Note: the PDK is modified. The flow below ran on ASAP7 with modified .lib files, in which the cells' delays, pin capacitances and power were randomly rescaled. The results are therefore not those of the original ASAP7. The other PDK files (.lef, .gds, wire RC) are unchanged.

<file path="src/rtl/hams_sort_sched.sv">
// hams_sort_sched: batches a serial element stream for hams_sortNelem and streams sorted results back out
module hams_sort_sched #(
  parameter int NUM_ELEMENTS = 8,
  parameter int PAIR_W = 16,
  parameter int OUT_SLOTS = 2
) (
  input  logic clk,
  input  logic rst_n,
  input  logic [PAIR_W-1:0] in_data,
  input  logic in_valid,
  output logic in_ready,
  input  logic in_flush,
  output logic [NUM_ELEMENTS*PAIR_W-1:0] srt_unsorted,
  output logic srt_valid,
  input  logic [NUM_ELEMENTS*PAIR_W-1:0] srt_sorted,
  input  logic srt_valid_o,
  output logic [PAIR_W-1:0] out_data,
  output logic out_valid,
  input  logic out_ready,
  output logic out_last,
  output logic busy
);
  localparam int FW = $clog2(NUM_ELEMENTS + 1);
  localparam int IW = $clog2(NUM_ELEMENTS);
  localparam int CW = $clog2(OUT_SLOTS + 1);
  localparam int PW = OUT_SLOTS > 1 ? $clog2(OUT_SLOTS) : 1;
  typedef enum logic {FILL, ISSUE} state_t;
  state_t state_q, state_d;
  logic [PAIR_W-1:0] slot [NUM_ELEMENTS];
  logic [NUM_ELEMENTS*PAIR_W-1:0] vec_mem [OUT_SLOTS];
  logic [FW-1:0] cnt_mem [OUT_SLOTS];
  logic [NUM_ELEMENTS*PAIR_W-1:0] batch, head;
  logic [FW-1:0] fill_q, head_cnt;
  logic [IW-1:0] idx_q;
  logic [CW-1:0] inflight_q, occ_q;
  logic [PW-1:0] cw_ptr, vw_ptr, rd_ptr;
  logic run_q, accept, seal, cap, xfer, pop;
  function automatic logic [PW-1:0] nxt(input logic [PW-1:0] p);
    return p == PW'(OUT_SLOTS - 1) ? '0 : p + 1'b1;
  endfunction
  // credit counts the batch being filled, so a sorted vector always has a buffer slot
  assign in_ready = run_q && state_q == FILL &&
                    ({1'b0, inflight_q} + {1'b0, occ_q}) < (CW+1)'(OUT_SLOTS);
  assign accept = in_valid && in_ready;
  assign seal = (accept && fill_q == FW'(NUM_ELEMENTS - 1)) ||
                (in_ready && in_flush && (accept || fill_q != '0));
  assign cap = srt_valid_o && inflight_q != '0;
  assign head = vec_mem[rd_ptr];
  assign head_cnt = cnt_mem[rd_ptr];
  assign out_valid = occ_q != '0;
  assign out_last = out_valid && FW'(idx_q) == head_cnt - 1'b1;
  assign out_data = out_valid ? head[idx_q*PAIR_W +: PAIR_W] : '0;
  assign xfer = out_valid && out_ready;
  assign pop = xfer && out_last;
  assign busy = fill_q != '0 || inflight_q != '0 || occ_q != '0 || state_q == ISSUE;
  always_comb begin
    batch = '1;
    for (int i = 0; i < NUM_ELEMENTS; i++)
      if (accept && FW'(i) == fill_q) batch[i*PAIR_W +: PAIR_W] = in_data;
      else if (FW'(i) < fill_q) batch[i*PAIR_W +: PAIR_W] = slot[i];
  end
  always_comb begin
    state_d = seal ? ISSUE : FILL;
    srt_valid = state_q == ISSUE;
  end
  always_ff @(posedge clk or negedge rst_n)
    if (!rst_n) begin
      state_q <= FILL;
      run_q <= 1'b0;
      fill_q <= '0;
      idx_q <= '0;
      inflight_q <= '0;
      occ_q <= '0;
      cw_ptr <= '0;
      vw_ptr <= '0;
      rd_ptr <= '0;
      srt_unsorted <= '0;
    end else begin
      state_q <= state_d;
      run_q <= 1'b1;
      fill_q <= state_q == ISSUE ? '0 : accept ? fill_q + 1'b1 : fill_q;
      if (seal) srt_unsorted <= batch;
      if (state_q == ISSUE) cw_ptr <= nxt(cw_ptr);
      if (cap) vw_ptr <= nxt(vw_ptr);
      if (pop) rd_ptr <= nxt(rd_ptr);
      inflight_q <= inflight_q + CW'(state_q == ISSUE) - CW'(cap);
      occ_q <= occ_q + CW'(cap) - CW'(pop);
      if (xfer) idx_q <= pop ? '0 : idx_q + 1'b1;
    end
  always_ff @(posedge clk) begin
    if (accept) slot[fill_q[IW-1:0]] <= in_data;
    if (state_q == ISSUE) cnt_mem[cw_ptr] <= fill_q;
    if (cap) vec_mem[vw_ptr] <= srt_sorted;
  end
endmodule

</file>
<file path="config.mk">
export PLATFORM = asap7
export DESIGN_NAME = hams_sort_sched
export DESIGN_NICKNAME = d
export VERILOG_FILES = /design/src/rtl/hams_sort_sched.sv
export SDC_FILE = /design/constraint.sdc
export NUM_CORES = 1
export LEC_CHECK = 0
export BUFFER_PORTS_ARGS = -buffer_cell BUFx2_ASAP7_75t_R
export CAP_MARGIN = 30
export CORE_MARGIN = 1.2
export CORE_UTILIZATION = 59
export CORNER = WC
export CTS_CLUSTER_SIZE = 16
export DETAILED_ROUTE_END_ITERATION = 16
export GPL_TIMING_DRIVEN = 1
export HOLD_SLACK_MARGIN = 15.0
export PLACE_DENSITY = 0.81
export SLEW_MARGIN = 20
export SYNTH_ARGS = -nofsm -noshare
export SYNTH_HDL_FRONTEND = slang
export SYNTH_SLANG_ARGS = --single-unit
export WC_NLDM_LIB_FILES = /design/modified/asap7sc7p5t_AO_RVT_SS_nldm_211120.lib /design/modified/asap7sc7p5t_INVBUF_RVT_SS_nldm_220122.lib /design/modified/asap7sc7p5t_OA_RVT_SS_nldm_211120.lib /design/modified/asap7sc7p5t_SIMPLE_RVT_SS_nldm_211120.lib /design/modified/asap7sc7p5t_SEQ_RVT_SS_nldm_220123.lib
</file>
<file path="constraint.sdc">
# times in ps, capacitances in fF
create_clock -name clk -period 510 [get_ports clk]
set_clock_uncertainty 20 [all_clocks]
set_input_delay 102 -clock clk [delete_from_list [all_inputs] [get_ports clk]]
set_output_delay 102 -clock clk [all_outputs]
set_load 1 [all_outputs]
</file>
<file path="asap7_excerpts/config.mk">
# Excerpt of asap7/config.mk
# The design's config.mk overrides what is set with ?=.
export DONT_USE_CELLS          = *x1p*_ASAP7* *xp*_ASAP7*
export DONT_USE_CELLS          += SDF* ICG*
export IO_PLACER_H             ?= M4
export IO_PLACER_V             ?= M5
export PLACE_DENSITY ?= 0.60
export MIN_ROUTING_LAYER       ?= M2
export MIN_CLK_ROUTING_LAYER   ?= M4
export MAX_ROUTING_LAYER       ?= M7
</file>
<file path="asap7_excerpts/tech.lef">
# Excerpt of asap7/lef/asap7_tech_1x_201209.lef
LAYER M1
  TYPE ROUTING ;
  DIRECTION VERTICAL ;
  PITCH 0.036 ;
  WIDTH 0.018 ;
END M1
LAYER M2
  TYPE ROUTING ;
  DIRECTION HORIZONTAL ;
  WIDTH 0.018 ;
  PITCH 0.045 0.036 ;
END M2
LAYER M3
  TYPE ROUTING ;
  DIRECTION VERTICAL ;
  PITCH 0.036 ;
  WIDTH 0.018 ;
END M3
LAYER M4
  TYPE ROUTING ;
  DIRECTION HORIZONTAL ;
  PITCH 0.048 ;
  WIDTH 0.024 ;
END M4
LAYER M5
  TYPE ROUTING ;
  DIRECTION VERTICAL ;
  PITCH 0.048 ;
  WIDTH 0.024 ;
END M5
LAYER M6
  TYPE ROUTING ;
  DIRECTION HORIZONTAL ;
  PITCH 0.064 ;
  WIDTH 0.032 ;
END M6
LAYER M7
  TYPE ROUTING ;
  DIRECTION VERTICAL ;
  PITCH 0.064 ;
  WIDTH 0.032 ;
  TYPE ROUTING ;
  DIRECTION VERTICAL ;
END M7
# Excerpt of asap7/lef/asap7sc7p5t_28_R_1x_220121a.lef
SITE asap7sc7p5t
  CLASS CORE ;
  SIZE 0.054 BY 0.270 ;
END asap7sc7p5t
</file>
<file path="asap7_excerpts/setRC.tcl">
# Excerpt of asap7/setRC.tcl
# kohm/um and fF/um, for estimates until the routed wires are extracted.
set_layer_rc -layer M2 -resistance 4.62311E-02 -capacitance 1.84542E-01
set_layer_rc -layer M3 -resistance 3.63251E-02 -capacitance 1.53955E-01
set_layer_rc -layer M4 -resistance 2.03083E-02 -capacitance 1.89434E-01
set_layer_rc -layer M5 -resistance 1.93005E-02 -capacitance 1.71593E-01
set_layer_rc -layer M6 -resistance 1.18619E-02 -capacitance 1.76146E-01
set_layer_rc -layer M7 -resistance 1.25311E-02 -capacitance 1.47030E-01
set_wire_rc -signal -resistance 3.23151E-02 -capacitance 1.73323E-01
set_wire_rc -clock -resistance 5.13971E-02 -capacitance 1.44549E-01
</file>
<file path="asap7_excerpts/modified/cells.lib">
/* modified .lib: these are not the original PDK's values */
/* An excerpt, not the whole library; the values are the modified ones that the flow read. Cells:
   for some kinds of gate, the type with the most total area after synthesis of the first run. It
   also covers part of the worst setup path after layout of the first run. Some of that path's arcs
   have their delay table, with only the index points near the path's slews and loads. Further
   tables are examples, with their first few index points only. All files have the units and
   conditions of the first. Everything else is left out. */
/* /design/modified/asap7sc7p5t_AO_RVT_SS_nldm_211120.lib (modified) */
library (asap7sc7p5t_AO_RVT_SS_nldm_211120) {
  delay_model : table_lookup;
  capacitive_load_unit (1,ff);
  leakage_power_unit : "1pW";
  time_unit : "1ps";
  voltage_unit : "1V";
  nom_voltage : 0.63;
  lu_table_template (delay_template_7x7_x1) {
    variable_1 : input_net_transition;
    variable_2 : total_output_net_capacitance;
  }
  power_lut_template (power_template_7x7_x1) {
    variable_1 : input_transition_time;
    variable_2 : total_output_net_capacitance;
  }
  cell (AO21x1_ASAP7_75t_R) {
    area : 0.08748;
    leakage_power () {
      value : 1228.59;
    }
    pin (Y) {
      direction : output;
      function : "(A1 * A2) + (B)";
      timing () {
        related_pin : "A1";
        timing_sense : positive_unate;
        timing_type : combinational;
        cell_rise (delay_template_7x7_x1) {
          index_1 ("5, 10");
          index_2 ("0.72, 1.44");
          values ( \
            "16.6807, 20.2302", \
            "17.5343, 21.0859" \
          );
        }
      }
      internal_power () {
        related_pin : "B";
        when : "(!A1 * !A2)";
        rise_power (power_template_7x7_x1) {
          index_1 ("5, 10");
          index_2 ("0.72, 1.44, 2.88");
          values ( \
            "0.0701823, 0.0724846, 0.0742441", \
            "0.0681493, 0.0705407, 0.0724665" \
          );
        }
      }
    }
    pin (A1) {
      direction : input;
      capacitance : 0.524796;
    }
    pin (A2) {
      direction : input;
      capacitance : 0.538817;
    }
    pin (B) {
      direction : input;
      capacitance : 0.539724;
    }
  }
}
/* /design/modified/asap7sc7p5t_INVBUF_RVT_SS_nldm_220122.lib (modified) */
library (asap7sc7p5t_INVBUF_RVT_SS_nldm_211120) {
  lu_table_template (delay_template_7x7_x1) {
    variable_1 : input_net_transition;
    variable_2 : total_output_net_capacitance;
  }
  cell (BUFx2_ASAP7_75t_R) {
    area : 0.0729;
    leakage_power () {
      value : 2527.11;
    }
    pin (Y) {
      direction : output;
      function : "A";
      timing () {
        related_pin : "A";
        timing_sense : positive_unate;
        timing_type : combinational;
        cell_fall (delay_template_7x7_x1) {
          index_1 ("5, 10, 20");
          index_2 ("1.44, 2.88");
          values ( \
            "21.0446, 24.5763", \
            "22.3001, 25.8205", \
            "25.0484, 28.5813" \
          );
        }
      }
    }
    pin (A) {
      direction : input;
      capacitance : 0.552085;
    }
  }
  cell (BUFx8_ASAP7_75t_R) {
    area : 0.17496;
    pin (Y) {
      direction : output;
      function : "A";
      timing () {
        related_pin : "A";
        timing_sense : positive_unate;
        timing_type : combinational;
        cell_fall (delay_template_7x7_x1) {
          index_1 ("20, 40, 80, 160");
          index_2 ("46.08, 92.16");
          values ( \
            "55.127, 77.0564", \
            "60.8226, 82.7549", \
            "71.3085, 93.1372", \
            "87.2693, 109.29" \
          );
        }
      }
    }
    pin (A) {
      direction : input;
      capacitance : 0.867423;
    }
  }
  cell (INVx1_ASAP7_75t_R) {
    area : 0.04374;
    leakage_power () {
      value : 459.653;
    }
    pin (Y) {
      direction : output;
      function : "!A";
      timing () {
        related_pin : "A";
        timing_sense : negative_unate;
        timing_type : combinational;
        cell_rise (delay_template_7x7_x1) {
          index_1 ("5, 10, 20");
          index_2 ("0.72, 1.44");
          values ( \
            "6.45842, 9.50515", \
            "7.60858, 10.6763", \
            "9.8865, 13.0187" \
          );
        }
      }
    }
    pin (A) {
      direction : input;
      capacitance : 0.405136;
    }
  }
}
/* /design/modified/asap7sc7p5t_OA_RVT_SS_nldm_211120.lib (modified) */
library (asap7sc7p5t_OA_RVT_SS_nldm_211120) {
  lu_table_template (delay_template_7x7_x1) {
    variable_1 : input_net_transition;
    variable_2 : total_output_net_capacitance;
  }
  cell (OA211x2_ASAP7_75t_R) {
    area : 0.11664;
    pin (Y) {
      direction : output;
      function : "(A1 * B * C) + (A2 * B * C)";
      timing () {
        related_pin : "A1";
        timing_sense : positive_unate;
        timing_type : combinational;
        cell_fall (delay_template_7x7_x1) {
          index_1 ("10, 20");
          index_2 ("1.44, 2.88, 5.76");
          values ( \
            "37.9733, 42.6126, 49.9879", \
            "39.6918, 44.326, 51.6508" \
          );
        }
      }
    }
    pin (A1) {
      direction : input;
      capacitance : 0.343914;
    }
    pin (A2) {
      direction : input;
      capacitance : 0.365866;
    }
    pin (B) {
      direction : input;
      capacitance : 0.277356;
    }
    pin (C) {
      direction : input;
      capacitance : 0.285119;
    }
  }
  cell (OAI21x1_ASAP7_75t_R) {
    area : 0.11664;
    leakage_power () {
      value : 1240.99;
    }
    pin (Y) {
      direction : output;
      function : "(!A1 * !A2) + (!B)";
    }
    pin (A1) {
      direction : input;
      capacitance : 0.781462;
    }
    pin (A2) {
      direction : input;
      capacitance : 0.664519;
    }
    pin (B) {
      direction : input;
      capacitance : 0.887346;
    }
  }
}
/* /design/modified/asap7sc7p5t_SIMPLE_RVT_SS_nldm_211120.lib (modified) */
library (asap7sc7p5t_SIMPLE_RVT_SS_nldm_211120) {
  lu_table_template (delay_template_7x7_x1) {
    variable_1 : input_net_transition;
    variable_2 : total_output_net_capacitance;
  }
  power_lut_template (power_template_7x7_x1) {
    variable_1 : input_transition_time;
    variable_2 : total_output_net_capacitance;
  }
  cell (AND2x2_ASAP7_75t_R) {
    area : 0.08748;
    leakage_power () {
      value : 1445.41;
    }
    pin (Y) {
      direction : output;
      function : "(A * B)";
      timing () {
        related_pin : "A";
        timing_sense : positive_unate;
        timing_type : combinational;
        cell_rise (delay_template_7x7_x1) {
          index_1 ("5, 10");
          index_2 ("1.44, 2.88, 5.76");
          values ( \
            "23.7985, 28.5704, 36.9751", \
            "24.9978, 29.7673, 38.1779" \
          );
        }
      }
    }
    pin (A) {
      direction : input;
      capacitance : 0.451971;
    }
    pin (B) {
      direction : input;
      capacitance : 0.495292;
    }
  }
  cell (NAND2x1_ASAP7_75t_R) {
    area : 0.08748;
    leakage_power () {
      value : 815.92;
    }
    pin (Y) {
      direction : output;
      function : "(!A) + (!B)";
      timing () {
        related_pin : "A";
        timing_sense : negative_unate;
        timing_type : combinational;
        cell_rise (delay_template_7x7_x1) {
          index_1 ("5, 10");
          index_2 ("0.72, 1.44, 2.88");
          values ( \
            "13.5866, 17.8947, 26.3294", \
            "15.079, 19.4241, 27.8938" \
          );
        }
      }
    }
    pin (A) {
      direction : input;
      capacitance : 0.971144;
    }
    pin (B) {
      direction : input;
      capacitance : 0.970666;
    }
  }
  cell (NOR2x1_ASAP7_75t_R) {
    area : 0.08748;
    leakage_power () {
      value : 1136.13;
    }
    pin (Y) {
      direction : output;
      function : "(!A * !B)";
      timing () {
        related_pin : "A";
        timing_sense : negative_unate;
        timing_type : combinational;
        cell_rise (delay_template_7x7_x1) {
          index_1 ("5, 10");
          index_2 ("0.72, 1.44, 2.88");
          values ( \
            "13.108, 17.4791, 26.1259", \
            "14.6422, 19.0457, 27.728" \
          );
        }
      }
      internal_power () {
        related_pin : "B";
        rise_power (power_template_7x7_x1) {
          index_1 ("5, 10");
          index_2 ("0.72, 1.44");
          values ( \
            "0.166529, 0.168952", \
            "0.162064, 0.164971" \
          );
        }
      }
    }
    pin (A) {
      direction : input;
      capacitance : 0.893195;
    }
    pin (B) {
      direction : input;
      capacitance : 0.907871;
    }
  }
  cell (OR4x1_ASAP7_75t_R) {
    area : 0.10206;
    leakage_power () {
      value : 1260.2;
    }
    pin (Y) {
      direction : output;
      function : "(A) + (B) + (C) + (D)";
      timing () {
        related_pin : "A";
        timing_sense : positive_unate;
        timing_type : combinational;
        cell_rise (delay_template_7x7_x1) {
          index_1 ("5, 10");
          index_2 ("0.72, 1.44, 2.88");
          values ( \
            "14.8866, 18.6549, 25.8743", \
            "16.3337, 20.1028, 27.3615" \
          );
        }
      }
    }
    pin (A) {
      direction : input;
      capacitance : 0.598307;
    }
    pin (B) {
      direction : input;
      capacitance : 0.55067;
    }
    pin (C) {
      direction : input;
      capacitance : 0.546321;
    }
    pin (D) {
      direction : input;
      capacitance : 0.566942;
    }
  }
  cell (TIEHIx1_ASAP7_75t_R) {
    area : 0.04374;
    leakage_power () {
      value : 1.09466;
    }
    pin (H) {
      direction : output;
      function : "1";
    }
  }
  cell (XNOR2x2_ASAP7_75t_R) {
    area : 0.16038;
    leakage_power () {
      value : 4329.55;
    }
    pin (Y) {
      direction : output;
      function : "(A * B) + (!A * !B)";
      timing () {
        related_pin : "A";
        timing_sense : positive_unate;
        timing_type : combinational;
        when : "B";
        cell_rise (delay_template_7x7_x1) {
          index_1 ("5, 10");
          index_2 ("1.44, 2.88");
          values ( \
            "17.7242, 20.9953", \
            "18.4598, 21.732" \
          );
        }
      }
    }
    pin (A) {
      direction : input;
      capacitance : 0.75784;
    }
    pin (B) {
      direction : input;
      capacitance : 0.721384;
    }
  }
}
/* /design/modified/asap7sc7p5t_SEQ_RVT_SS_nldm_220123.lib (modified) */
library (asap7sc7p5t_SEQ_RVT_SS_nldm_220123) {
  lu_table_template (delay_template_7x7) {
    variable_1 : input_net_transition;
    variable_2 : total_output_net_capacitance;
  }
  power_lut_template (passive_power_template_7x1) {
    variable_1 : input_transition_time;
  }
  cell (DFFASRHQNx1_ASAP7_75t_R) {
    area : 0.37908;
    pin (QN) {
      direction : output;
      function : "IQN";
      timing () {
        related_pin : "CLK";
        timing_sense : non_unate;
        timing_type : rising_edge;
        cell_fall (delay_template_7x7) {
          index_1 ("10, 20");
          index_2 ("1.44, 2.88");
          values ( \
            "86.0585, 99.405", \
            "89.5159, 102.867" \
          );
        }
      }
    }
    pin (CLK) {
      direction : input;
      capacitance : 0.316807;
    }
    pin (D) {
      direction : input;
      capacitance : 0.385302;
    }
    pin (RESETN) {
      direction : input;
      capacitance : 0.513938;
    }
    pin (SETN) {
      direction : input;
      capacitance : 0.749279;
    }
    ff (IQN,IQNN) {
      clear : "!SETN";
      clocked_on : "CLK";
      next_state : "!D";
      preset : "!RESETN";
    }
  }
  cell (DFFHQNx1_ASAP7_75t_R) {
    area : 0.2916;
    leakage_power () {
      value : 3872.34;
    }
    pin (QN) {
      direction : output;
      function : "IQN";
    }
    pin (CLK) {
      direction : input;
      capacitance : 0.326046;
      internal_power () {
        when : "(!D * !QN)";
        fall_power (passive_power_template_7x1) {
          index_1 ("5, 10, 20");
          values ( \
            "0.491919, 0.489627, 0.485161" \
          );
        }
      }
    }
    pin (D) {
      direction : input;
      capacitance : 0.38305;
    }
    ff (IQN,IQNN) {
      clocked_on : "CLK";
      next_state : "!D";
    }
  }
}
</file>
# results with the modified .lib
# --- Word-level counts from Yosys, hierarchy flattened ---
# Memory sizes are Yosys's and may differ from the RTL's.
# Index checks and enable logic that the tools add are counted.
totals:
  inputBits: 150
  latch_bits: 0
  ramBits: 392
  word_cells: 102
  memories: 3
  rom_bits: 0
  out_inout_bits: 149
  reg_bits: 144
mem_list:
  columns: ["memory", "depth", "width", "read_ports", "rd_ports_with_merged_regs", "write_ports", "line_no", "source"]
  rows:
  - ["vec_mem", 2, 128, 1, 0, 1, "30", "logic [NUM_ELEMENTS*PAIR_W-1:0] vec_mem [OUT_SLOTS];"]
  - ["slot", 8, 16, 8, 0, 1, "29", "logic [PAIR_W-1:0] slot [NUM_ELEMENTS];"]
  - ["cnt_mem", 2, 4, 1, 0, 1, "31", "logic [FW-1:0] cnt_mem [OUT_SLOTS];"]
classes:
  add_sub_neg: 11
  n_bitwise: 1
  n_lt_le_gt_ge: 9
  reduce_logical: 28
  multipliers: 0
  n_shift: 1
  mux: 30
  n_div: 0
  n_eq_ne: 9
ops:
  columns: ["cell", "count"]
  rows:
  - ["16-bit 2-to-1 mux", 17]
  - ["128-bit by 8-bit variable part select with 16-bit output", 1]
  - ["1-bit logical AND", 18]
  - ["3-bit by 4-bit == test with 1-bit output (first input constant)", 4]
  - ["3-bit by 4-bit less-than comparator with 1-bit output (first input constant)", 4]
  - ["1-bit 2-to-1 mux", 10]
  - ["2-bit by 4-bit == test with 1-bit output (first input constant)", 2]
  - ["1-bit by 4-bit less-than comparator with 1-bit output (first input constant)", 2]
  - ["2-bit by 4-bit less-than comparator with 1-bit output (first input constant)", 2]
  - ["4-bit 2-to-1 mux", 2]
  - ["2-bit nonzero test", 3]
  - ["1-bit logical OR", 5]
  - ["2-bit by 1-bit adder with 2-bit output", 2]
  - ["4-bit by 1-bit adder with 4-bit output (second input constant)", 1]
  - ["1-bit by 4-bit == test with 1-bit output (first input constant)", 1]
  - ["3-bit by 4-bit == test with 1-bit output", 1]
  - ["4-bit by 3-bit == test with 1-bit output (second input constant)", 1]
  - ["4-bit logical NOT", 1]
  - ["4-bit nonzero test", 1]
  - ["2-bit by 1-bit subtractor with 2-bit output", 2]
  - ["4-bit by 1-bit subtractor with 4-bit output (second input constant)", 1]
  - ["1-bit adder (second input constant)", 3]
  - ["2-bit by 2-bit adder with 3-bit output", 1]
  - ["3-bit by 1-bit adder with 3-bit output (second input constant)", 1]
  - ["other kinds (3)", 3]

# --- Longest topological paths before layout ---
# Gate-level depths: netlist of the first run.
depth:
  word_depth: 8
  mapped_depth: 11
  depth_no_buf: 7

# --- Least setup slack after synthesis of the first run ---
# OpenSTA, ideal clock, no wires.
synth_path:
  kind: "register to output"
  startpoint: "register rd_ptr"
  endpoint: "output out_data[0]"
  n_path_buf: 4
  required_time_ps: 388.0
  arrival_time_ps: 353.4
  path_slack_ps: 34.6
  path_stages_with_launch: 10
  cell_sequence: "DFFASRHQNx1 > BUFx2 > INVx1 > BUFx2 > BUFx2 > AO21x1 > OAI21x1 > OA211x2 > OA21x2 > BUFx2"
synth_via:
  elab_chain_len: 3
synth_rtl:
  columns: ["element", "line_no", "source"]
  rows:
  - ["from (decl)", "36", "logic [PW-1:0] cw_ptr, vw_ptr, rd_ptr;"]
  - ["from (signal assigned)", "85", "if (pop) rd_ptr <= nxt(rd_ptr);"]
  - ["memory read 2 x 128 bit", null, null]
  - ["128-bit by 8-bit variable part select with 16-bit output", "52", "assign out_data = out_valid ? head[idx_q*PAIR_W +: PAIR_W] : '0;"]
  - ["16-bit 2-to-1 mux", "52", null]
  - ["to (decl)", "17", "output logic [PAIR_W-1:0] out_data,"]
# No other way between the ends.

# --- Worst setup path after layout of the first run ---
layout_path:
  startpoint: "register idx_q[0]"
  endpoint: "output out_data[10]"
layout_via:
  elab_chain_len: 2
layout_rtl:
  columns: ["element", "line_no", "source"]
  rows:
  - ["from (decl)", "34", "logic [IW-1:0] idx_q;"]
  - ["from (signal assigned)", "88", "if (xfer) idx_q <= pop ? '0 : idx_q + 1'b1;"]
  - ["128-bit by 8-bit variable part select with 16-bit output", "52", null]
  - ["16-bit 2-to-1 mux", "52", null]
# No other way between the ends.

# --- The excerpt's cells in the synthesized netlist of the first run ---
synth_cells_by_type:
  columns: ["cell_type", "count", "area_um2"]
  rows:
  - ["DFFHQNx1", 392, 114.307]
  - ["DFFASRHQNx1", 144, 54.588]
  - ["AO21x1", 505, 44.177]
  - ["NOR2x1", 342, 29.918]
  - ["BUFx2", 282, 20.558]
  - ["OAI21x1", 131, 15.280]
  - ["NAND2x1", 168, 14.697]
  - ["AND2x2", 118, 10.323]
  - ["OA211x2", 82, 9.564]
  - ["INVx1", 167, 7.305]
  - ["XNOR2x2", 7, 1.123]
  - ["OR4x1", 8, 0.816]
  - ["TIEHIx1", 1, 0.044]
  - ["types not in the excerpt (22)", 305, 35.065]
  - ["all cells", 2652, 357.764]

# --- Cell delays on the worst setup path of the routed design of the first run ---
# With extracted wires. A load is pins plus wire; the timer also models wire resistance, so a delay can differ from the table's value at that load.
layout_launch:
  kind: "register to output"
  launch_clk_at_ps: 100.1
layout_path_arcs:
  columns: ["cell_type", "pins", "edges", "input_wire_delay_ps", "in_slew_ps", "fanout", "output_load_fF", "cell_delay_ps"]
  rows:
  - ["DFFASRHQNx1", "CLK -> QN", "rise -> fall", 0.0, 13.5, 3, 2.58, 97.7]
  - ["BUFx8", "A -> Y", "fall -> fall", 0.3, 54.1, 80, 57.85, 51.5]
  - ["OA211x2", "C -> Y", "fall -> fall", 36.2, 130.3, 1, 0.94, 73.8]
  - ["OA211x2", "A1 -> Y", "fall -> fall", 0.1, 18.6, 1, 0.46, 36.3]
  - ["OA21x2", "A2 -> Y", "fall -> fall", 0.0, 15.8, 1, 1.01, 28.5]
  - ["BUFx2", "A -> Y", "fall -> fall", 0.1, 11.7, 1, 1.52, 22.9]
layout_capture:
  arrival_time_ps: 447.8
  required_time_ps: 388.0
  path_slack_ps: -59.8

# results with the modified .lib
==> results, run 1 <==
- In this run the tightest slew margin relative to its limit is -0.1291.
- The count of nets left with antenna violations once routing finished came out at 0.
- No sink is reached through more buffers than the 3 on the longest clock path.
- The analysis attributes to cell leakage a power of 4.496 uW.
- The floorplan has 90 rows.
- After legalization and detailed placement, the total HPWL measured between 5000 and 6000 um.
- The final reports fail on max-slew violations, negative setup slack.
- The worst voltage drop across the vdd grid is 4.073 mV.
- Counting every sink on the clock net gives approximately 540.
- The root buffer cell chosen for the clock tree is BUFx8_ASAP7_75t_R.
- Including well taps, the total number of placed cells is approximately 3000.
- The share of the Yosys chip area taken by registers is 0.4721.
- The shortest clock period the worst path allows after layout is 569.8 ps.
- Detailed routing placed a total of 1010 um of wire on M4.
- Summed over all layers, the routed wires come to 8335 um.
- The first detailed-routing pass took 4 iterations.
- The path type of the worst setup path is reg -> out.
- The cell count after synthesis came out at 2652.
- The number of inserted diodes is 0.
- The initial detailed-routing violation count is just under 800.
- In the final routing, the length of wire on M2 measures 2735 um.
- Of all nets on the critical path, the largest fanout is 80.
- The total number of yosys warnings is 1.
- Measured along the y axis, the die boundary spans 27.02 um.
- The unique cell type count in the Yosys netlist is 35.
- The pin count of the biggest net entering global routing is roughly 160.
- The share of total power dissipated in sequential elements is 0.444.
- The average wire per standard cell is 2.571 um.
- The areal power density over the cells is between 10000 and 15000 nW/um^2.
- In the finished design, the share of the clock period the worst path needs comes to 1.117.
- The via count of the first global-routing pass is ~23000.
- TritonCTS built the clock tree.
- After clock tree synthesis, the clock-pin slew on the worst setup and hold paths is ~14 ps.
- The switching power as a share of total power is 0.3078.
- The core footprint is 597.1 um^2.
- With fillers left out, the area of the finished cells amounts to 402.8 um^2.
- The via density per instance is 7.688.
- The class of the most critical hold timing path is in -> reg.
- After detailed routing, the M3 layer carries 4255 um of wire.
- Summed over all layers, the global routing overflow is 0.
- The count of pins on the block boundary is 299.
- The number of max-slew violations in the final report is 61.
- The width of the chip is 27.02 um.
- Of the total power, combinational logic draws 0.417.
- The die outline area is 730.3 um^2.
- The average instance in the mapped netlist occupies 0.1349 um^2.
- The accumulated negative setup slack is -892.0 ps.
- The global-route wire length before repair is 12530 um.
- Internal power comes to 3649 uW.
- The final RePlAce weighted congestion is 0.5943.
- The timing-limited maximum frequency is 1755 MHz.
- STA classifies the critical path endpoint as a primary output.
- The share of power burned in the clock network is 0.139.
- In this run the cell area measured after placement is 375.3 um^2.
- The proportion of layout cells with a drive suffix above 1 is 0.3011.
- The worst-case setup margin in the final layout is -59.77 ps.
- The async set-or-reset flop fraction in the synthesized netlist is 0.2687.
- The number of non-filler instances in the completed layout is roughly 3200.
- The flow ran to the end, but the final reports show violations.
- Relative to the synthesized area, the layout overhead comes to 12.59%.
- The setup-violating endpoint count in the final report is 17.
- The clock latency on the worst-skew pair is 102 ps.
- The maximum level of the CTS H-tree is 2.
- Setup repair after global routing could not meet its margin everywhere.
- The most common flop cell mapped by yosys is DFFHQNx1_ASAP7_75t_R.
- The initial core utilization is 0.5992.
- The max-capacitance violation count is 0.
- The critical path launch point type is a flop.
- The number of buffers added by the clock tree synthesis step is 39.
- For this run, design rule violations remaining after detail routing come to 0.
- The critical path arrival is 448 ps.
- The required time of the critical path is 388 ps.
- The register bit count reported by yosys is 536.
- The net switching component of the power is 1625 uW.
- The total track usage is 0.1325.
- The total standard cell area after synthesis is 357.8 um^2.
- The vias after detailed routing is 24920.
- The net count reported at finish is 3191.
- The top cell types in the final layout, fill and taps aside, are AO21x1_ASAP7_75t_R (505), BUFx2_ASAP7_75t_R (450), DFFHQNx1_ASAP7_75t_R (392).
- Port buffering added 298 buffers.
- For the pin with the worst max-slew slack, the measured transition is around 360 ps.
- The number of failing hold endpoints at the final stage is 0.
- The library cell used most frequently in the layout, excluding fill and tap cells, is AO21x1_ASAP7_75t_R.
## metal layers
layer  part of all wire  GRT usage
M2                 0.33     0.2924
M3                 0.51     0.2854
M4                 0.12    0.03369
M5                0.040    0.03290
M6              0.00036          0
M7                    0          0
## critical path, cell delays in order, from the launching register on
cell and delay (ps):
DFFASRHQNx1_ASAP7_75t_R 98, BUFx8_ASAP7_75t_R 51, OA211x2_ASAP7_75t_R 74, OA211x2_ASAP7_75t_R 36
OA21x2_ASAP7_75t_R 29, BUFx2_ASAP7_75t_R 23
## path summary, 6_finish.rpt
check                                      start               end  slack, ps  cells after the start
worst min register to register  srt_unsorted[14]  srt_unsorted[14]         48                      1
worst max register to register     inflight_q[1]   vec_mem[0][107]         10                      6
max in group asynchronous                  rst_n  srt_unsorted[47]        374                      3
worst max-delay path                    idx_q[0]      out_data[10]        -60                      5
min in group asynchronous                  rst_n  srt_unsorted[96]         20                      3
worst min-delay path             srt_sorted[105]   vec_mem[1][105]         20                      3
## flip-flops by register name (all words and copies together), names as in the netlist
name and cells:
vec_mem 256, slot 128, srt_unsorted 128, cnt_mem 8
fill_q 4, idx_q 3, inflight_q 2, occ_q 2
cw_ptr 1, rd_ptr 1, run_q 1, srt_valid 1
vw_ptr 1
## stage by stage
stage,util,hold slack (ps),power [uW],setup slack (ps)
3_5_place_dp,0.6285,48.33,4435,19.52
4_1_cts,0.6723,15.42,5234,-45.29
3_3_place_gp,0.6285,48.31,4402,22.00
5_1_grt,0.6747,15.30,5441,-71.32
2_1_floorplan,-,45.62,4056,34.65
6_report,0.6747,20.16,5278,-59.77
## logic make-up (layout without fill, tap and decap cells)
logic type | count (synthesis) | count (layout) | share of synthesized area
buffers and inverters | 466 | 732 | 0.08326
XOR/XNOR | 10 | 10 | 0.004483
other | 1 | 145 | 0.0001223
AND/OR/NAND/NOR | 685 | 685 | 0.1692
flip-flops | 536 | 536 | 0.4721
AO/OA/AOI/OAI | 954 | 954 | 0.2709
## synthesized netlist by cell type, drive strengths merged, types with 7 or more instances
library cell / instances / share of area
OA211: 82 / 0.027
OAI21: 131 / 0.043
AND2: 118 / 0.029
AO21: 505 / 0.12
OA21: 143 / 0.041
DFFHQN: 392 / 0.32
XNOR2: 7 / 0.0031
AND5: 7 / 0.0028
OR4: 8 / 0.0023
INV: 168 / 0.021
NAND2: 168 / 0.041
AND3: 25 / 0.0061
BUF: 298 / 0.063
AO221: 64 / 0.026
AOI21: 7 / 0.0023
DFFASRHQN: 144 / 0.15
NOR2: 342 / 0.084
AO22: 16 / 0.0063
## final cells by class
cell class	count	area, um^2
clock buffers	40	12.10
tie cells	145	6.342
repair buffers	502	40.91
multi-input cells	1649	159.7
clock inverters	22	2.085
inverters	168	7.480
flip-flops and latches	536	168.9
fillers	2881	194.2
well taps	180	5.249
## power by group through the flow
| stage | Sequential [uW] | Combinational (uW) | Clock (uW) |
|---|---|---|---|
| floorplan | 2300 | 1760 | 0 |
| global placement | 2350 | 2050 | 0 |
| detailed placement | 2360 | 2070 | 0 |
| CTS | 2340 | 2160 | 734 |
| global route | 2370 | 2310 | 764 |
| finish | 2340 | 2200 | 734 |
## repair_timing
action	4_1_cts	5_1_grt
endpoints found under the hold margin	298	3
pin swaps	9	12
resized for setup	31	15
hold buffers	131	2
endpoints found under the setup margin	18	18
gates cloned	2	3
setup buffers	9	2
Note: power is estimated with default switching activity, not from simulation.
==> inputs of run 2 (changes only) <==
--- a/config.mk
+++ b/config.mk
@@ -7,14 +7,16 @@
 export LEC_CHECK = 0
 export BUFFER_PORTS_ARGS = -buffer_cell BUFx2_ASAP7_75t_R
 export CAP_MARGIN = 30
+export CELL_PAD_IN_SITES_DETAIL_PLACEMENT = 1
+export CELL_PAD_IN_SITES_GLOBAL_PLACEMENT = 1
 export CORE_MARGIN = 1.2
-export CORE_UTILIZATION = 59
+export CORE_UTILIZATION = 48
 export CORNER = WC
 export CTS_CLUSTER_SIZE = 16
 export DETAILED_ROUTE_END_ITERATION = 16
 export GPL_TIMING_DRIVEN = 1
 export HOLD_SLACK_MARGIN = 15.0
-export PLACE_DENSITY = 0.81
+export PLACE_DENSITY = 0.82
 export SLEW_MARGIN = 20
 export SYNTH_ARGS = -nofsm -noshare
 export SYNTH_HDL_FRONTEND = slang
# results with the modified .lib
==> run 2 against run 1 <==
Effect of this change: the flow finishes with violations (negative setup slack); clock-buffer cell count stayed put; combinational power increased by 2%; sequential power is essentially flat; critical path depth rose by 4; total power up 0.60%; die area is 21% higher; critical path type unchanged; critical endpoint is now out_data[4]; largest cell class unchanged; highest routed layer is now M5.
==> results, run 2 (synthesized netlist as in run 1, its figures left out) <==
- The flow ran to the end, but the final reports show violations.
- The M2 usage in global routing came to 0.2725 (-0.01995).
- The post-route core utilization is 0.5546 (-0.1200).
- The maximum clock insertion buffer count is 3 (unchanged).
- The remaining max-slew budget at the tightest pin came to 0.3542 (+0.4833).
- The number of buffers added by the clock tree synthesis step is 39 (unchanged).
- The final RePlAce weighted congestion was 0.5775 (-2.8%).
- The signal on the critical path passes through BUFx6f, BUFx16f, AND2x4, AO21x1, OA21x2, OAI21x1, AND3x1, OA21x2, BUFx2.
- The class of the most critical hold timing path is in -> reg.
- The critical path's most frequent cell is OA21x2_ASAP7_75t_R.
- The cell count after placement was 3104 (+2.4%).
- The accumulated negative setup slack is -768.0 ps (+124.0 ps).
- The residual antenna-violating net count after detailed routing was 0 (unchanged).
- The initial detailed-routing violation count came to 582 (-26%).
- The proportion of layout cells with a drive suffix above 1 is 0.3101 (+0.008990).
- The delay contributed by the slowest stage of the critical path was 85 ps (-13 ps).
- The timing-limited maximum frequency is 1775 MHz (+1.2%).
- The core footprint is 734.8 um^2 (+23%).
- The wire length reported by the detailed router is 9332 um (+12%).
- The clock tree from TritonCTS is done.
- The overall overflow remaining after global route came to 0 (unchanged).
- CTS placed an instance of BUFx8_ASAP7_75t_R at the clock tree root.
- The total iterations of the first detailed-routing run is 5 (+1).
- The slowest stage cell on the critical path is DFFASRHQNx1_ASAP7_75t_R.
- The maximum level of the CTS H-tree was 2 (unchanged).
- The count of input and output buffers is 298 (unchanged).
- The number of inserted diodes was 0 (unchanged).
- The power after layout is 5310 uW (+0.60%).
- The count of unresolved DRC violations after routing is 0 (unchanged).
- The number of failing hold endpoints at the final stage is 0 (unchanged).
- The number of non-filler instances in the completed layout is 3350 (+3.3%).
- The wire length on M3 is 4826 um (+13%).
- The global-route track usage on M3 was 0.2691 (-0.01627).
- The clock transition at the registers of the reported paths is 15 ps (about the same).
- The clock latency on the worst-skew pair came to 103 ps (about the same).
- The worst voltage drop across the vdd grid is 6.470 mV (+59%).
- The most common library cell in the layout ignoring fill and taps is AO21x1_ASAP7_75t_R.
- The die extent in y is 29.70 um (+9.9%).
- The number of max-slew violations in the final report was 0 (-100%).
- The setup-violating endpoint count in the final report is 17 (unchanged).
- The shortest clock period the worst path allows after layout came to 563.2 ps (-6.535 ps).
- The via density per instance was 7.647 (-0.53%).
- The worst-case setup margin in the final layout was -53.24 ps (+6.535 ps).
- The biggest fanout along the worst timing path came to 32 (-60%).
- The vias after detailed routing is 25620 (+2.8%).
- The area added between synthesis and finish is 13.92%.
- The checks that failed: negative setup slack.
- The initial core utilization is 0.4869 (-0.1124).
- The max-capacitance violation count came to 0 (unchanged).
- The required time of the critical path came to 388 ps (about the same).
- The pre-CTS setup slack is 24.43 ps (+4.904 ps).
- The average wire per standard cell came to 2.786 um (+8.4%).
- The final cycle utilization of the critical path is 1.104 (-0.01281).
- The worst setup path is captured at a primary output.
- The global-route layer with the greatest usage is M2.
- The standard-cell row count is 100 (+11%).
- The areal power density over the cells is 13030 nW/um^2 (-0.57%).
- The number of fill cells in the layout is 5003 (+74%).
- STA classifies the critical path startpoint as a flop.
- Ranked by flip-flop count, first place goes to vec_mem.
- The width of the chip is 29.70 um (+9.9%).
- The number of clock sinks is 536 (unchanged).
- The detailed-routing wirelength on M2 is 3386 um (+24%).
- The standby leakage power was 4.537 uW (+0.90%).
- The via count of the first global-routing pass is 23920 (+4.6%).
- The M4 layer wire length in the routed design is 849 um (-16%).
- The global-route wire length before repair is 13950 um (+11%).
- The transition time of the tightest slew-check pin is 206.7 ps (-154.7 ps).
- The die outline area is 882.1 um^2 (+21%).
- The pin count of the biggest net entering global routing was 133 (-17%).
- Setup repair after global routing could not meet its margin everywhere.
- The critical path arrival is 441 ps (-7 ps).
- The net count reported at finish was 3230 (+1.2%).
- In the layout the commonest cells are AO21x1_ASAP7_75t_R (504), BUFx2_ASAP7_75t_R (488), DFFHQNx1_ASAP7_75t_R (392).
- The total track usage is 0.1222 (-0.01027).
- The HPWL reported at the end of detailed placement is 6205 um (+8.8%).
- The M4 capacity usage during global routing is 0.02656 (-0.007136).
- The flip-flop count of the largest register, all copies and words added was 256 (unchanged).
- The count of pins on the block boundary is 299 (unchanged).
- The setup path with the least slack is of type reg -> out.
[run 2: area by class of cell]
type                       instances  area (um^2)  share of cell area
multi-input combinational       1649        159.6              0.3917
timing repair buffer             541        43.81              0.1075
tap                              251        7.319             0.01796
clock buffer                      40        11.90             0.02919
tie                              145        6.342             0.01556
sequential                       536        168.9              0.4144
inverter                         168        7.698             0.01889
clock inverter                    20        1.954            0.004794
[run 2: final timing paths]
kind                                  start               end  slack, ps  cells after the start
setup / recovery                     rd_ptr       out_data[4]        -53                      9
hold / removal              srt_sorted[127]   vec_mem[0][127]         20                      3
setup reg to reg              inflight_q[0]    vec_mem[0][52]         30                      7
hold reg to reg            srt_unsorted[63]  srt_unsorted[63]         48                      1
max in group asynchronous             rst_n  srt_unsorted[87]        316                      4
min in group asynchronous             rst_n  srt_unsorted[70]         28                      3
[run 2: power breakdown]
| group | internal [uW] | leakage (uW) | total, uW | switching, uW |
|---|---|---|---|---|
| Clock | 426 | 0.361 | 733 | 306 |
| Combinational | 1200 | 2.23 | 2250 | 1040 |
| Sequential | 2020 | 1.95 | 2330 | 312 |
[run 2: layer usage]
layer,up-vias,part of all wire
M1,9488,-
M2,14470,0.36
M3,1446,0.52
M4,211,0.091
M5,0,0.029
M6,0,0
M7,-,0
[run 2: what timing repair did]
item	CTS	global route
gates cloned	5	1
setup endpoints to repair	18	18
resized for setup	39	13
setup buffers	6	4
pin swaps	6	13
hold buffers	163	6
endpoints found under the hold margin	302	7
[run 2: per-stage QoR]
stage,cell area [um^2],hold slack [ps]
floorplan,364.1,45.62
global placement,377.2,48.54
detailed placement,377.2,48.66
CTS,405.8,15.04
global route,407.6,15.22
finish,407.6,20.31
[run 2: worst max-delay path: cells and delay by family (launching register included)]
kind                   cells  cell delay, ps
AOI/OAI and AO/OA          4              88
buffers and inverters      3              86
DFF                        1              85
and+or+nand+nor            2              67
==> inputs of run 3 (changes only) <==
--- a/config.mk
+++ b/config.mk
@@ -8,9 +8,9 @@
 export BUFFER_PORTS_ARGS = -buffer_cell BUFx2_ASAP7_75t_R
 export CAP_MARGIN = 30
 export CELL_PAD_IN_SITES_DETAIL_PLACEMENT = 1
-export CELL_PAD_IN_SITES_GLOBAL_PLACEMENT = 1
+export CELL_PAD_IN_SITES_GLOBAL_PLACEMENT = 2
 export CORE_MARGIN = 1.2
-export CORE_UTILIZATION = 48
+export CORE_UTILIZATION = 40
 export CORNER = WC
 export CTS_CLUSTER_SIZE = 16
 export DETAILED_ROUTE_END_ITERATION = 16
# results with the modified .lib
==> run 3 against run 2 <==
Effect of this change: the run still ends with negative setup slack unresolved; critical path type unchanged; die area is 18% higher; largest power group unchanged; worst hold slack improved by 1.2 ps; via count decreased by 2.3%; critical path depth is 1 higher; worst setup slack got worse by 10 ps; total power up 0.38%; wire length rose by 1.3%; highest routed layer unchanged; clock-buffer cell count is 1 higher; first-iteration DRC count is 8.9% higher; critical endpoint is now out_data[3]; clock power grew 0.8%; sequential share of layout area up 0.13 points.
==> results, run 3 (synthesized netlist as in run 1, its figures left out) <==
- The final reports fail on negative setup slack.
- The maximum level of the CTS H-tree was 2 (unchanged).
- The initial detailed-routing violation count is 634 (+8.9%).
- The register bank with the most flops is vec_mem.
- The count of input and output buffers was 298 (unchanged).
- The critical path launch point type is a flop.
- The power after layout is 5330 uW (+0.38%).
- The number of inserted diodes is 0 (unchanged).
- The class of the most critical hold timing path is in -> reg.
- The number of max-slew violations in the final report was 0 (unchanged).
- The max-capacitance violation count was 0 (unchanged).
- The number of clock sinks came to 536 (unchanged).
- The worst voltage drop across the vdd grid was 4.348 mV (-33%).
- The residual antenna-violating net count after detailed routing is 0 (unchanged).
- The clock tree from TritonCTS is done.
- The via density per instance is 7.487 (-2.1%).
- The transition time of the tightest slew-check pin is 231.2 ps (+24.55 ps).
- The vias after detailed routing is 25020 (-2.3%).
- The timing-limited maximum frequency came to 1743 MHz (-1.8%).
- The net count reported at finish is 3201 (-0.90%).
- The cell count after placement was 3126 (+0.71%).
- The flip-flop count of the largest register, all copies and words added was 256 (unchanged).
- The pin count of the biggest net entering global routing came to 179 (+35%).
- Relative to the synthesized area, the layout overhead comes to 13.57%.
- The width of the chip is 32.31 um (+8.8%).
- The number of non-filler instances in the completed layout is 3342 (-0.24%).
- The global-route wire length before repair was 13980 um (+0.24%).
- The standby leakage power is 4.539 uW (about the same).
- The standard-cell row count came to 110 (+10%).
- The worst-case setup margin in the final layout is -63.58 ps (-10.34 ps).
- The count of unresolved DRC violations after routing is 0 (unchanged).
- The shortest clock period the worst path allows after layout is 573.6 ps (+10.34 ps).
- The total track usage is 0.1061 (-0.01614).
- The core footprint was 886.9 um^2 (+21%).
- The via count of the first global-routing pass is 23660 (-1.1%).
- The count of pins on the block boundary is 299 (unchanged).
- The clock transition at the registers of the reported paths came to 14 ps (about the same).
- The maximum clock insertion buffer count was 3 (unchanged).
- The final RePlAce weighted congestion came to 0.5591 (-3.2%).
- The initial core utilization is 0.4034 (-0.08348).
- The overall overflow remaining after global route came to 0 (unchanged).
- The clock root buffer master is BUFx8_ASAP7_75t_R.
- The wire length reported by the detailed router came to 9451 um (+1.3%).
- The final cycle utilization of the critical path came to 1.125 (+0.02028).
- The required time of the critical path was 388 ps (about the same).
- Leaving out fill and tap cells, the most frequent cells in the layout are AO21x1_ASAP7_75t_R (505), BUFx2_ASAP7_75t_R (443), DFFHQNx1_ASAP7_75t_R (392).
- The proportion of layout cells with a drive suffix above 1 is 0.3033 (-0.006773).
- The die extent in y is 32.31 um (+8.8%).
- The critical path arrival was 452 ps (+10 ps).
- The number of buffers added by the clock tree synthesis step is 39 (unchanged).
- The number of failing hold endpoints at the final stage is 0 (unchanged).
- The number of fill cells in the layout came to 5656 (+13%).
- The element type at the critical path end is a primary output.
- The remaining max-slew budget at the tightest pin was 0.2775 (-0.07672).
- The HPWL reported at the end of detailed placement came to 6390 um (+3.0%).
- The run finished, with violations left.
- The die outline area is 1044 um^2 (+18%).
- The biggest fanout along the worst timing path came to 15 (-53%).
- The most common library cell in the layout ignoring fill and taps is AO21x1_ASAP7_75t_R.
- The total iterations of the first detailed-routing run is 4 (-1).
- The areal power density over the cells is 13120 nW/um^2 (+0.68%).
- The average wire per standard cell is 2.828 um (+1.5%).
- The path type of the worst setup path is reg -> out.
- Setup repair after global routing could not meet its margin everywhere.
- The setup-violating endpoint count in the final report is 17 (unchanged).
- The clock latency on the worst-skew pair is 100 ps (-3 ps).
- The accumulated negative setup slack is -1007 ps (-238.8 ps).
==> run 3: power breakdown <==
| part | switching, uW | total [uW] | internal, uW |
|---|---|---|---|
| sequential | 318 | 2340 | 2020 |
| clock | 301 | 739 | 437 |
| combinational | 1030 | 2250 | 1220 |
| total | 1650 | 5330 | 3680 |
==> run 3: repair_timing <==
item / CTS / global route
hold buffers: 139 / 0
resized for setup: 71 / 7
endpoints found under the hold margin: 289 / 0
setup buffers: 6 / 2
pin swaps: 18 / 13
cloned: 11 / 2
endpoints found under the setup margin: 18 / 18
==> run 3: worst max-delay path, stage by stage, from the launching register on <==
cell and delay (ps):
DFFASRHQNx1_ASAP7_75t_R 95, BUFx6f_ASAP7_75t_R 33, BUFx12f_ASAP7_75t_R 25, BUFx12f_ASAP7_75t_R 25
AND2x2_ASAP7_75t_R 26, AO21x1_ASAP7_75t_R 21, OA21x2_ASAP7_75t_R 27, OAI21x1_ASAP7_75t_R 12
AND3x1_ASAP7_75t_R 35, OA21x2_ASAP7_75t_R 26, BUFx3_ASAP7_75t_R 19
==> run 3: final cells by class <==
| type | count | area (um^2) | area share |
|---|---|---|---|
| Clock buffer | 41 | 12.42 | 0.03057 |
| Timing Repair inverter | 1 | 0.1166 | 0.0002871 |
| Multi-Input combinational cell | 1649 | 159.4 | 0.3924 |
| Timing Repair Buffer | 511 | 42.53 | 0.1047 |
| Tie cell | 145 | 6.342 | 0.01561 |
| Tap cell | 276 | 8.048 | 0.01981 |
| Inverter | 168 | 7.582 | 0.01866 |
| Clock inverter | 15 | 0.9331 | 0.002297 |
| Sequential cell | 536 | 168.9 | 0.4157 |
==> run 3: through the flow <==
stage               cell area [um^2]    util  worst slack [ps]  hold WS, ps
finish                         406.3  0.4581            -63.58        21.54
global route                   406.3  0.4581            -78.39        15.05
global placement               378.1  0.4263             40.34        48.53
detailed placement             378.1  0.4263             37.72        49.30
CTS                            405.6  0.4574            -51.85        15.01
floorplan                      364.1       -             34.65        45.62
==> run 3: worst paths after layout <==
path | from | to | slack (ps) | cells past startpoint
worst min register to register | srt_unsorted[12] | srt_unsorted[12] | 48 | 1
worst max-delay path | rd_ptr | out_data[3] | -64 | 10
min in group asynchronous | rst_n | srt_unsorted[72] | 23 | 3
max in group asynchronous | rst_n | srt_unsorted[119] | 371 | 3
worst min-delay path | srt_sorted[14] | vec_mem[1][14] | 22 | 3
worst max register to register | inflight_q[0] | srt_unsorted[6] | 32 | 7
==> run 3: metal layers <==
| layer | wire length, um | part of all wire | track usage | vias up |
|---|---|---|---|---|
| M1 | - | - | - | 9426 |
| M2 | 3688 | 0.39 | 0.2431 | 14200 |
| M3 | 4815 | 0.51 | 0.2296 | 1206 |
| M4 | 702 | 0.074 | 0.02258 | 196 |
| M5 | 244 | 0.026 | 0.01852 | 0 |
| M6 | 0 | 0 | 0 | 0 |
| M7 | 0 | 0 | 0 | - |
